$ cat config.mk
export PLATFORM = ihp-sg13g2
export DESIGN_NAME = rvc_compress_packer
export DESIGN_NICKNAME = d
export VERILOG_FILES = /design/src/rtl/rvc_compress_packer_pkg.sv /design/src/rtl/rvc_encoder.sv /design/src/rtl/rvc_compress_packer.sv
export SDC_FILE = /design/constraint.sdc
export NUM_CORES = 1
export LEC_CHECK = 0
export ABC_AREA = 0
export BUFFER_PORTS_ARGS = -buffer_cell sg13g2_buf_1
export CAP_MARGIN = 20
export CORE_MARGIN = 25
export CORE_UTILIZATION = 55
export DETAILED_ROUTE_END_ITERATION = 10
export PLACE_DENSITY = 0.8
export SLEW_MARGIN = 5
export SYNTH_ARGS = -nofsm -noshare
export SYNTH_HDL_FRONTEND = slang
export SYNTH_SLANG_ARGS = --single-unit
$ cat constraint.sdc
create_clock -name clk -period 2.45 [get_ports clk]
set_clock_uncertainty 0.2 [all_clocks]
set_input_delay 0 -clock clk [delete_from_list [all_inputs] [get_ports clk]]
set_output_delay 0 -clock clk [all_outputs]
set_load 0.01 [all_outputs]
$ cat src/rtl/rvc_compress_packer_pkg.sv
// Shared RV32I / RVC encoding constants and packer types.
package rvc_compress_packer_pkg;

    localparam int unsigned XLEN = 32;
    localparam int unsigned CLEN = 16;

    // RV32I major opcodes
    localparam logic [6:0] OPC_OP_IMM = 7'b0010011;
    localparam logic [6:0] OPC_OP     = 7'b0110011;
    localparam logic [6:0] OPC_LOAD   = 7'b0000011;
    localparam logic [6:0] OPC_STORE  = 7'b0100011;

    // RV32I funct3 / funct7
    localparam logic [2:0] F3_ADDI = 3'b000;
    localparam logic [2:0] F3_ADD  = 3'b000;
    localparam logic [2:0] F3_LW   = 3'b010;
    localparam logic [2:0] F3_SW   = 3'b010;
    localparam logic [6:0] F7_ADD  = 7'b0000000;

    // RVC quadrants
    localparam logic [1:0] RVC_Q0 = 2'b00;
    localparam logic [1:0] RVC_Q1 = 2'b01;
    localparam logic [1:0] RVC_Q2 = 2'b10;

    // RVC funct3 / funct4
    localparam logic [2:0] CF3_ADDI = 3'b000;
    localparam logic [2:0] CF3_LI   = 3'b010;
    localparam logic [2:0] CF3_LW   = 3'b010;
    localparam logic [2:0] CF3_SW   = 3'b110;
    localparam logic [3:0] CF4_MV   = 4'b1000;
    localparam logic [3:0] CF4_ADD  = 4'b1001;

    localparam logic [CLEN-1:0] C_NOP    = 16'h0001;
    localparam logic [XLEN-1:0] RV_NOP   = 32'h00000013;

    // Packer state: a lower halfword is held waiting for its partner
    typedef enum logic {
        PK_EMPTY = 1'b0,
        PK_HALF  = 1'b1
    } pack_state_e;

    // True for the x8..x15 registers reachable by 3-bit RVC register fields
    function automatic logic is_creg(input logic [4:0] r);
        return (r[4:3] == 2'b01);
    endfunction

endpackage

$ cat src/rtl/rvc_encoder.sv
// Combinational RV32I -> RVC re-encoder for the supported subset.
module rvc_encoder
    import rvc_compress_packer_pkg::*;
#(
    parameter bit COMPRESS_EN = 1'b1
) (
    input  logic [XLEN-1:0] instr,
    output logic            is_comp_c,
    output logic [CLEN-1:0] c16_c
);

    logic [6:0]  opcode;
    logic [4:0]  rd;
    logic [2:0]  f3;
    logic [4:0]  rs1;
    logic [4:0]  rs2;
    logic [6:0]  f7;
    logic [11:0] imm_i;
    logic [11:0] imm_s;
    logic        imm6_ok;
    logic        is_addi;
    logic        is_add;
    logic        lw_ok;
    logic        sw_ok;

    assign opcode = instr[6:0];
    assign rd     = instr[11:7];
    assign f3     = instr[14:12];
    assign rs1    = instr[19:15];
    assign rs2    = instr[24:20];
    assign f7     = instr[31:25];
    assign imm_i  = instr[31:20];
    assign imm_s  = {instr[31:25], instr[11:7]};

    // Immediate fits a signed 6-bit field when bits 11..5 are all copies of bit 5
    assign imm6_ok = (imm_i[11:5] == {7{imm_i[5]}});
    assign is_addi = (opcode == OPC_OP_IMM) && (f3 == F3_ADDI);
    assign is_add  = (opcode == OPC_OP) && (f3 == F3_ADD) && (f7 == F7_ADD);
    // Word-aligned offset in 0..124 with both registers in x8..x15
    assign lw_ok   = (opcode == OPC_LOAD) && (f3 == F3_LW) && is_creg(rd) && is_creg(rs1)
                     && (imm_i[11:7] == 5'd0) && (imm_i[1:0] == 2'd0);
    assign sw_ok   = (opcode == OPC_STORE) && (f3 == F3_SW) && is_creg(rs2) && is_creg(rs1)
                     && (imm_s[11:7] == 5'd0) && (imm_s[1:0] == 2'd0);

    // Priority-ordered match of the compressible forms
    always_comb begin
        is_comp_c = 1'b0;
        c16_c     = '0;
        if (COMPRESS_EN) begin
            if (instr == RV_NOP) begin
                is_comp_c = 1'b1;
                c16_c     = C_NOP;
            end else if (is_addi && (rd != 5'd0) && (rs1 == 5'd0) && imm6_ok) begin
                is_comp_c = 1'b1;
                c16_c     = {CF3_LI, imm_i[5], rd, imm_i[4:0], RVC_Q1};
            end else if (is_addi && (rd != 5'd0) && (rs1 == rd) && (imm_i != 12'd0) && imm6_ok) begin
                is_comp_c = 1'b1;
                c16_c     = {CF3_ADDI, imm_i[5], rd, imm_i[4:0], RVC_Q1};
            end else if (is_add && (rd != 5'd0) && (rs2 != 5'd0) && (rs1 == 5'd0)) begin
                is_comp_c = 1'b1;
                c16_c     = {CF4_MV, rd, rs2, RVC_Q2};
            end else if (is_add && (rd != 5'd0) && (rs2 != 5'd0) && (rs1 == rd)) begin
                is_comp_c = 1'b1;
                c16_c     = {CF4_ADD, rd, rs2, RVC_Q2};
            end else if (lw_ok) begin
                is_comp_c = 1'b1;
                c16_c     = {CF3_LW, imm_i[5:3], rs1[2:0], imm_i[2], imm_i[6], rd[2:0], RVC_Q0};
            end else if (sw_ok) begin
                is_comp_c = 1'b1;
                c16_c     = {CF3_SW, imm_s[5:3], rs1[2:0], imm_s[2], imm_s[6], rs2[2:0], RVC_Q0};
            end
        end
    end

endmodule

$ cat src/rtl/rvc_compress_packer.sv
// Compresses RV32I instructions where possible and packs 16/32-bit parcels
// little-endian into 32-bit memory words; 32-bit parcels may straddle words.
module rvc_compress_packer
    import rvc_compress_packer_pkg::*;
#(
    parameter bit          COMPRESS_EN = 1'b1,
    parameter logic [15:0] PAD_HALF    = 16'h0001
) (
    input  logic            clk,
    input  logic            rst_n,
    input  logic            inValid,
    output logic            inReady,
    input  logic [XLEN-1:0] inInstr,
    input  logic            flush,
    output logic            outValid,
    input  logic            outReady,
    output logic [XLEN-1:0] outWord,
    output logic            busy,
    output logic [15:0]     compCount
);

    pack_state_e     state;
    pack_state_e     state_nxt;
    logic [CLEN-1:0] hold_half;
    logic [CLEN-1:0] hold_half_nxt;
    logic [XLEN-1:0] out_word_nxt;
    logic            out_valid_nxt;
    logic [15:0]     comp_count_nxt;
    logic            is_comp;
    logic [CLEN-1:0] c16;
    logic            in_xfer;
    logic            flush_fire;

    rvc_encoder #(
        .COMPRESS_EN (COMPRESS_EN)
    ) u_encoder (
        .instr     (inInstr),
        .is_comp_c (is_comp),
        .c16_c     (c16)
    );

    // Single output register without skid: accept only when it will be free
    assign inReady    = !outValid || outReady;
    assign in_xfer    = inValid && inReady;
    assign flush_fire = flush && !inValid && (state == PK_HALF) && inReady;
    assign busy       = (state == PK_HALF) || outValid;

    // State, held halfword, output register and counter
    always_ff @(posedge clk or negedge rst_n) begin
        if (!rst_n) begin
            state     <= PK_EMPTY;
            hold_half <= '0;
            outWord   <= '0;
            outValid  <= 1'b0;
            compCount <= '0;
        end else begin
            state     <= state_nxt;
            hold_half <= hold_half_nxt;
            outWord   <= out_word_nxt;
            outValid  <= out_valid_nxt;
            compCount <= comp_count_nxt;
        end
    end

    // Next state: a halfword toggles the parity, a full word keeps it
    always_comb begin
        state_nxt = state;
        if (in_xfer) begin
            if (is_comp) begin
                state_nxt = (state == PK_EMPTY) ? PK_HALF : PK_EMPTY;
            end
        end else if (flush_fire) begin
            state_nxt = PK_EMPTY;
        end
    end

    // Next output register, held halfword and counter values
    always_comb begin
        hold_half_nxt  = hold_half;
        out_word_nxt   = outWord;
        out_valid_nxt  = outValid && !outReady;
        comp_count_nxt = compCount;
        if (in_xfer) begin
            comp_count_nxt = compCount + 16'(is_comp);
            if (state == PK_EMPTY) begin
                if (is_comp) begin
                    hold_half_nxt = c16;
                end else begin
                    out_word_nxt  = inInstr;
                    out_valid_nxt = 1'b1;
                end
            end else begin
                out_valid_nxt = 1'b1;
                if (is_comp) begin
                    out_word_nxt = {c16, hold_half};
                end else begin
                    out_word_nxt  = {inInstr[15:0], hold_half};
                    hold_half_nxt = inInstr[31:16];
                end
            end
        end else if (flush_fire) begin
            out_word_nxt  = {PAD_HALF, hold_half};
            out_valid_nxt = 1'b1;
        end
    end

endmodule

Word level (Yosys, flattened, before mapping) --
Cells that the tools add are included. W data, S select, Z words.
Word-level totals: bits in registers 66, input port bits 37, output and inout bits 51, logic and storage cells 97
Operators by class: add/sub/neg operators 1, eq/ne operators 14, multiplexer cells 30, reductions and logical operators 47
Operators with widths (count):
- $mux W16 | 10
- $mux W32 | 5
- $eq A32 B5 Y1 const B | 1
- $logic_and A1 B1 Y1 | 28
- $add A16 B1 Y16 | 1
- $mux W1 | 15
- $eq A7 B6 Y1 const B | 2
- $reduce_bool A12 Y1 | 1
- $logic_not A5 Y1 | 2
- $reduce_bool A5 Y1 | 2
- $eq A7 B2 Y1 const B | 1
- $eq A7 B5 Y1 const B | 1
- $logic_not A7 Y1 | 1
- $eq A2 B1 Y1 const B | 3
- $eq A6 B6 Y1 | 1
- $eq A5 B5 Y1 | 1
- $logic_not A2 Y1 | 2
- $ne A2 B2 Y1 const B | 2
- $reduce_and A2 Y1 | 2
- $reduce_bool A2 Y1 | 2
- $eq A3 B2 Y1 const B | 1
- $logic_not A1 Y1 | 3
- $logic_not A3 Y1 | 1
- $ne A3 B3 Y1 const B | 1
- 2 further kinds | 3

Depth between registers and ports, before layout --
Gate-level depths: netlist (run 1).
word-level depth 16, depth in mapped cells 13, gate-level depth less buffers 8

Modules after synthesis --
From an unflattened synthesis (run 1), not the netlist that was laid out.
Second synthesis, totals: cells, all modules 424, area total of the unflattened synthesis 7070.5 um2
Modules (own cells, without submodules):
- rvc_compress_packer | times used 1, cells an instance 326, area an instance 6105.4 um2, seq. area each 3233.3 um2
- rvc_encoder | times used 1, cells an instance 98, area an instance 965.1 um2, seq. area each 0.0 um2

Worst setup path after synthesis (run 1) --
Ideal clock, no wire load.
path kind input port to flip-flop, start input port inInstr[25], end register compCount[15], setup time 0.123 ns, data arrival time 1.420 ns, required time 2.127 ns, setup slack 0.707 ns, stages on the path 11, path buffers 3, cells stage by stage buf_8 > or4_1 > o21ai_1 > and4_1 > buf_8 > nand3_1 > and3_2 > buf_8 > nor4_2 > nand4_1 > xnor2_1
On the way: word-level cells in the longest chain between the ends 11, elaborated cells between the ends (all ways) 18, those cells by class 1 x add/sub; 2 x eq/ne; 5 x mux; 10 x reduce/logical
Ends and longest elaborated chain:
- start, declared | RTL line rvc_compress_packer.sv:13 | input logic [XLEN-1:0] inInstr,
- $logic_not A7 Y1 | RTL line rvc_encoder.sv:38 | assign is_add = (opcode == OPC_OP) && (f3 == F3_ADD) && (f7 == F7_ADD);
- $logic_and A1 B1 Y1 | RTL line rvc_encoder.sv:38
- $logic_and A1 B1 Y1 (2 in a row) | RTL line rvc_encoder.sv:59, rvc_encoder.sv:62
- $logic_and A1 B1 Y1 | RTL line rvc_encoder.sv:62 | end else if (is_add && (rd != 5'd0) && (rs2 != 5'd0) && (rs1 == rd)) begin
- $mux W1 | RTL line rvc_encoder.sv:62
- $mux W1 | RTL line rvc_encoder.sv:59 | end else if (is_add && (rd != 5'd0) && (rs2 != 5'd0) && (rs1 == 5'd0)) begin
- $mux W1 | RTL line rvc_encoder.sv:56 | end else if (is_addi && (rd != 5'd0) && (rs1 == rd) && (imm_i != 12'd0) && imm6_ok) begin
- $mux W1 | RTL line rvc_encoder.sv:53 | end else if (is_addi && (rd != 5'd0) && (rs1 == 5'd0) && imm6_ok) begin
- $mux W1 * | RTL line rvc_encoder.sv:50 | if (instr == RV_NOP) begin
- $add A16 B1 Y16 * | RTL line rvc_compress_packer.sv:84 | comp_count_nxt = compCount + 16'(is_comp);
- end signal, assigned | RTL line rvc_compress_packer.sv:61 | compCount <= comp_count_nxt;
- end, declared | RTL line rvc_compress_packer.sv:19 | output logic [15:0] compCount
Mark *: on every way between the ends. The rest lies on a longest branch, timed or not. A chain may end at the register's enable or synchronous reset.

Worst setup path after layout (run 1) --
start input port inInstr[7], end register outWord[31]
On the way: word-level cells in the longest chain between the ends 12, elaborated cells between the ends (all ways) 34, those cells by class 3 x eq/ne; 17 x mux; 14 x reduce/logical
Ends and longest elaborated chain:
- $logic_not A2 Y1 / $reduce_bool A5 Y1 (equally long branches)
- $logic_and A1 B1 Y1, on equally long branches | RTL line rvc_encoder.sv:43, rvc_encoder.sv:59, rvc_encoder.sv:62
- $mux W16, or another cell as far along | RTL line rvc_encoder.sv:68 | end else if (sw_ok) begin
- $mux W16, or another cell as far along | RTL line rvc_encoder.sv:65 | end else if (lw_ok) begin
- $mux W16 / $mux W1 (equally long branches) | RTL line rvc_encoder.sv:62
- $mux W16 / $mux W1 (equally long branches) | RTL line rvc_encoder.sv:59
- $mux W16 / $mux W1 (equally long branches) | RTL line rvc_encoder.sv:56
- $mux W16 / $mux W1 (equally long branches) | RTL line rvc_encoder.sv:53
- $mux W16 / $mux W1 (equally long branches) | RTL line rvc_encoder.sv:50
- $mux W32 | RTL line rvc_compress_packer.sv:94 | if (is_comp) begin
- $mux W32 | RTL line rvc_compress_packer.sv:85 | if (state == PK_EMPTY) begin
- $mux W32 | RTL line rvc_compress_packer.sv:83 | if (in_xfer) begin
- end signal, assigned | RTL line rvc_compress_packer.sv:59 | outWord <= out_word_nxt;
- end, declared | RTL line rvc_compress_packer.sv:17 | output logic [XLEN-1:0] outWord,
Several ways; a longest one is shown, not always the timed one.

==> key figures, run 1 <==
Power
  • PnR Total Power: 2.65 mW
  • Peak VDD IR: 4120 uV
  • Pwr Density: approximately 290 nW/um2
  • Leakage power: 308 nW

Routing
  • Initial DRC count: about 310
  • Pre-antenna DRT Iters: 4
  • Mean number of vias per cell: between 6 and 7
  • Wire per inst: 30.2 um
  • DRC errors left: 0
  • Routed Antenna Nets: 0
  • Vias: 4227
  • Final wirelength: 19.0 mm
  • Metal4 wire length: roughly 1.4 mm
  • Routed length on Metal2: 8.83 mm
  • Metal3 Wirelength: 8.61 mm

Setup path
  • Worst setup EP type: register
  • CP max-delay cell: dlygate4sd3_1
  • Critical path peak fanout: 8
  • Crit start category: primary input
  • Worst EP required: 2.45 ns
  • Arr. time, crit path: about 2.4 ns
  • Worst path bufs/invs: 3
  • Class of the most critical setup path: in -> reg
  • Family with the most delay on the worst path: buffers and inverters
  • CP max stage delay: 0.41 ns
  • Critical Path, Cell by Cell: dlygate4sd3_1, buf_1, nor4_2, a22oi_1, and4_2, a221oi_1, and3_2, a21o_1, a22oi_1, dlygate4sd3_1, o21ai_1

Floorplan
  • Die height: 167 um
  • Top Ports: 88
  • Full die area: 27900 um2
  • Core Region: around 13000 um2
  • DIE WIDTH: 167 um
  • Num tapcells: 0
  • Cell row count: 30
  • Starting Density: a little under three fifths

STA
  • Pin slew with the least headroom to its limit: about 0.31 ns
  • Worst setup margin: just under 0.09 ns
  • Final Hold Fails: 0
  • Max-slew headroom: 87.7%
  • Final Max Slew Viols: 0
  • Minimum clock period: between 2 and 2.5 ns
  • FMAX: 423 MHz
  • Pins over their fanout limit: 1
  • Final setup violating endpoints: 0
  • Final Cycle Share: 96.4%

Synth
  • Synth top area share: 42.9%
  • Distinct cells, synth: 39
  • Top cells by area, synth: dfrbpq_1, mux2_1, o21ai_1
  • Post-Syn Area per Cell: ~16 um2
  • Seq/Total Area, Yosys: about 43%
  • Post-Syn Area: 7540 um2
  • Cell taking the most area after synthesis: dfrbpq_1
  • Ys flop type: dfrbpq_1
  • Synth Register Bits: 66
  • Syn Nets: 501
  • Most common cell in the synthesized netlist: dfrbpq_1
  • Synth top cells by count: dfrbpq_1, nand2_1, o21ai_1, nor2_1, mux2_1
  • Post-Synthesis Cells: 464
  • Synth Warn #: 1

Clock network
  • Post-CTS sizing: 0
  • H-tree levels: 4
  • CTS buffer count: 17
  • Worst skew pair latency: between 0.3 and 0.4 ns
  • CTS clk-pin slew, worst paths: ~0.03 ns
  • Clk root buf: buf_4
  • TritonCTS Sinks: 66
  • TritonCTS clock tree: built
  • Clock buffer depth: 2

Global route
  • Gr usage total: 9.15%
  • Vias in the first global route: 4205
  • Total grt overflow: 0
  • First-pass GRT wire length: 29.3 mm
  • Initial antenna violation count: 0
  • Pin count of the biggest net entering global routing: 17

Outcome
  • Status: finished with violations
  • Failing checks: max-fanout violations

Final layout
  • Share of cells above drive strength 1: 5.56%
  • Total area of sequential cells: 3230 um2
  • Final net count: 654
  • Fin cells: 629
  • N_diodes: 0
  • Core Util, Final: 69.9%
  • # fillers: approximately 620
  • Area Overhead vs Synth: 22.2%
  • Fin area: 9210 um2
  • Area of the multi-input gates: 3800 um2

Placement
  • Placed Instances: 550
  • Placed Area: 8010 um2
  • I/O Buffers: 87
  • GP Congestion: 0.567
  • Post-detail-place hpwl: 14.5 mm
  • Dpl ws: ~0.012 ns

Job
  • Max-cap viol count: 0

Min path
  • Worst Hold Class: reg -> reg
==> stage by stage <==
stage          setup TNS (ns)  hold slack [ns]
6_report                    0           0.0847
4_1_cts                     0           0.0859
5_1_grt               -0.0143           0.0933
3_3_place_gp                0           0.0414
3_5_place_dp                0           0.0533
2_1_floorplan               0           -0.103
==> where the power goes <==
| group | internal (mW) | total [mW] | switching, mW |
|---|---|---|---|
| clock network | 0.509 | 0.835 | 0.326 |
| registers | 1.53 | 1.55 | 0.0211 |
| logic | 0.126 | 0.271 | 0.145 |
| total | 2.16 | 2.65 | 0.492 |
==> what timing repair did <==
item / CTS / global route
setup buffers: 0 / 6
hold buffers: 42 / 0
endpoints found under the setup margin: 0 / 11
endpoints found under the hold margin: 62 / 0
==> cell families after synthesis <==
logic type      share of synthesized area, %
compound gates                          15.2
xor+xnor                                4.05
buf+inv                                 6.65
flops                                   42.9
mux                                     7.97
simple gates                            23.2
==> routing by layer <==
| metal | global-route usage [%] | up-vias | part of all wire (%) |
|---|---|---|---|
| Metal1 | - | 2032 | - |
| Metal2 | 22.0 | 1925 | 46 |
| Metal3 | 14.6 | 251 | 45 |
| Metal4 | 0.857 | 19 | 7.6 |
| Metal5 | 0 | - | 0.65 |
==> flip-flops by register name, indices dropped and copies added (netlist names) <==
name,count
hold_half,16
state,1
outValid,1
outWord,32
compCount,16
==> worst paths after layout <==
kind	start	end	slack (ns)	cells after the start
max in group asynchronous	rst_n	outWord[13]	1.18	5
setup / recovery	inInstr[7]	outWord[31]	0.09	11
hold / removal	compCount[15]	compCount[15]	0.08	1
min in group asynchronous	rst_n	outWord[3]	0.17	2
setup reg to reg	outValid	outWord[5]	0.72	6
hold reg to reg	compCount[15]	compCount[15]	0.08	1
==> area by class of cell <==
class | count | area share, %
clock buffer | 17 | 4.26
clock inverter | 14 | 0.827
inverter | 9 | 0.552
multi-input combinational | 348 | 41.3
sequential | 66 | 35.1
timing repair buffer | 175 | 18.0
==> worst reg2reg max path, stage delays in order (launching register included) <==
cell and delay (ns):
dfrbpq_1 0.20, nand2b_1 0.19, and2_1 0.21, nand2_1 0.20
buf_1 0.27, mux2_1 0.23, mux2_1 0.13
==> layout by cell type (no fill, tap or decap), types with 16 or more instances in the layout <==
master and count:
nand2_1 50, dfrbpq_1 66, nand3_1 17, a22oi_1 19
mux2_1 32, dlygate4sd3_1 42, buf_8 16, inv_1 22
nor2_1 35, buf_1 130, a21oi_1 17, o21ai_1 44
a221oi_1 16
No activity file was read; power rests on OpenSTA's default activity.
==> run 2, diff against run 1 <==
==> constraint.sdc (replaced) <==
create_clock -name clk -period 2.3 [get_ports clk]
set_clock_uncertainty 0.2 [all_clocks]
set_input_delay 0 -clock clk [delete_from_list [all_inputs] [get_ports clk]]
set_output_delay 0 -clock clk [all_outputs]
set_load 0.01 [all_outputs]
==> key figures, run 2 (same netlist as run 1, synthesis figures left out) <==
Final layout
  • N_diodes: 0
  • Number of flip-flops in the largest register: 32
  • Final net count: 656
  • Area Overhead vs Synth: 22.6%
  • Most frequent cells in the layout: buf_1, dfrbpq_1, nand2_1, o21ai_1, dlygate4sd3_1
  • Largest register by flop count: outWord
  • Share of cells above drive strength 1: 5.86%
  • Top flop regs: outWord (32), compCount (16), hold_half (16)
  • Commonest non-fill, non-tap cell in the layout: buf_1
  • Fin cells: 631

Power
  • Logic pwr share: roughly a tenth
  • Leakage power: 307 nW
  • PnR Total Power: 2.82 mW
  • Pwr Density: 305 nW/um2
  • Pint: 2.30 mW
  • Peak VDD IR: between 5000 and 6000 uV
  • Clk pwr share: approximately a third
  • Sw frac: about 18%
  • Sequential Power Share: between 50 and 60%
  • Psw: 0.518 mW

Clock network
  • TritonCTS clock tree: built
  • Clk root buf: buf_4
  • TritonCTS Sinks: 66
  • CTS buffer count: 17
  • Worst skew pair latency: 0.33 ns
  • H-tree levels: 4
  • CTS clk-pin slew, worst paths: 0.03 ns
  • Clock buffer depth: 2

Outcome
  • Failing checks: max-fanout violations, negative setup slack
  • Status: finished with violations

Routing
  • Vias: 4300
  • Routed Antenna Nets: 0
  • Final wirelength: about 20 mm
  • Mean number of vias per cell: around 6.8
  • Initial DRC count: 360
  • Pre-antenna DRT Iters: 4
  • Metal3 Wirelength: 8.66 mm
  • Wire per inst: 31.1 um
  • Metal4 wire length: around 1.6 mm
  • Routed length on Metal2: about 9 mm
  • DRC errors left: 0

Global route
  • Total grt overflow: 0
  • Vias in the first global route: 4218
  • First-pass GRT wire length: 30.0 mm
  • Initial antenna violation count: 0
  • Gr usage total: a little under a tenth
  • Pin count of the biggest net entering global routing: 17

STA
  • Setup TNS Final: -0.105 ns
  • Final Hold Fails: 0
  • FMAX: 416 MHz
  • Final Cycle Share: 105%
  • Max-slew headroom: 86.6%
  • Final Max Slew Viols: 0
  • Pins over their fanout limit: 1
  • Final setup violating endpoints: 1
  • Pin slew with the least headroom to its limit: ~0.34 ns
  • Worst setup margin: -0.105 ns
  • Final hold slack: between 0.07 and 0.08 ns
  • RSZ-0062 raised after global routing: true
  • Minimum clock period: 2.41 ns

Setup path
  • Reg2reg path depth: 8
  • Reg-to-reg endpoint: hold_half[4]
  • Worst setup EP type: register
  • R2R setup slack: 0.33 ns
  • Crit start category: primary input
  • Reg-to-Reg Start: state
  • Critical path peak fanout: 8
  • Class of the most critical setup path: in -> reg
  • Arr. time, crit path: 2.41 ns
  • Worst EP required: between 2 and 2.5 ns

Min path
  • Hold path depth: 1
  • Hold Path End: compCount[15]
  • Worst Hold Class: reg -> reg
  • Hold_sp: compCount[15]

Placement
  • Placed Instances: 554
  • Dpl ws: 0.159 ns
  • I/O Buffers: 87
  • GP Congestion: between 0.6 and 0.7
  • Post-detail-place hpwl: 14.9 mm

Floorplan
  • Core Region: 13200 um2
  • Full die area: between 20000 and 30000 um2
  • Top Ports: 88
  • Starting Density: a little under three fifths
  • Cell row count: 30
  • DIE WIDTH: 167 um
  • Die height: between 150 and 200 um
  • Num tapcells: 0

Job
  • Max-cap viol count: 0
==> run 2: cell types whose count changed in the layout (fill, tap and decap cells not counted), sizes merged <==
cell	previous run	this run
dlygate4sd3	42	43
buf	150	151
==> run 2: critical path, cell delays in order <==
cell	delay, ns
dlygate4sd3_1	0.37
buf_1	0.11
nor4_2	0.18
a22oi_1	0.15
and4_2	0.15
a221oi_1	0.26
nand3_1	0.25
buf_2	0.20
nor2_1	0.14
a22oi_1	0.11
dlygate4sd3_1	0.40
o21ai_1	0.08
==> run 2: how the worst max path moves through the flow <==
stage | startpoint | endpoint | slack [ns] | cells after the start
global placement | inInstr[25] | hold_half[9] | 0.27 | 10
global route | inInstr[11] | outWord[31] | -0.12 | 12
floorplan | inInstr[25] | compCount[15] | 0.56 | 11
CTS | inInstr[16] | outWord[31] | 0.01 | 12
finish | inInstr[11] | outWord[31] | -0.11 | 12
detailed placement | inInstr[25] | outWord[4] | 0.16 | 10
==> run 2: area by class of cell <==
cell class	instances	area [um2]
fill	614	3930
sequential	66	3230
multi-input combinational	348	3810
clock inverter	14	76.2
clock buffer	17	392
timing repair buffer	177	1680
inverter	9	50.8
==> run 2: what timing repair did <==
item / in CTS / in global routing
setup buffers: 0 / 3
setup endpoints to repair: 0 / 6
hold endpoints to repair: 62 / 0
resized for setup: 0 / 5
hold buffers: 43 / 0
==> run 2: power by group through the flow <==
stage,Combinational [mW],Sequential (mW),Clock [mW]
finish,0.287,1.65,0.884
global route,0.312,1.65,0.951
CTS,0.286,1.65,0.891
detailed placement,0.246,1.66,0
floorplan,0.125,1.67,0
global placement,0.241,1.66,0
==> run 2: routing by layer <==
metal	up-vias	GRT usage (%)	share of wire, %
Metal1	2045	-	-
Metal5	-	0	0.66
Metal2	1930	23.6	47
Metal3	306	14.6	44
Metal4	19	0.523	8.3
==> run 2: per-stage QoR <==
stage | instance area (um2) | utilization (%)
after detailed placement | 8040 | 61.0
final | 9240 | 70.1
after global placement | 8040 | 61.0
after CTS | 9210 | 69.9
after global routing | 9240 | 70.1
after floorplan | 7540 | -
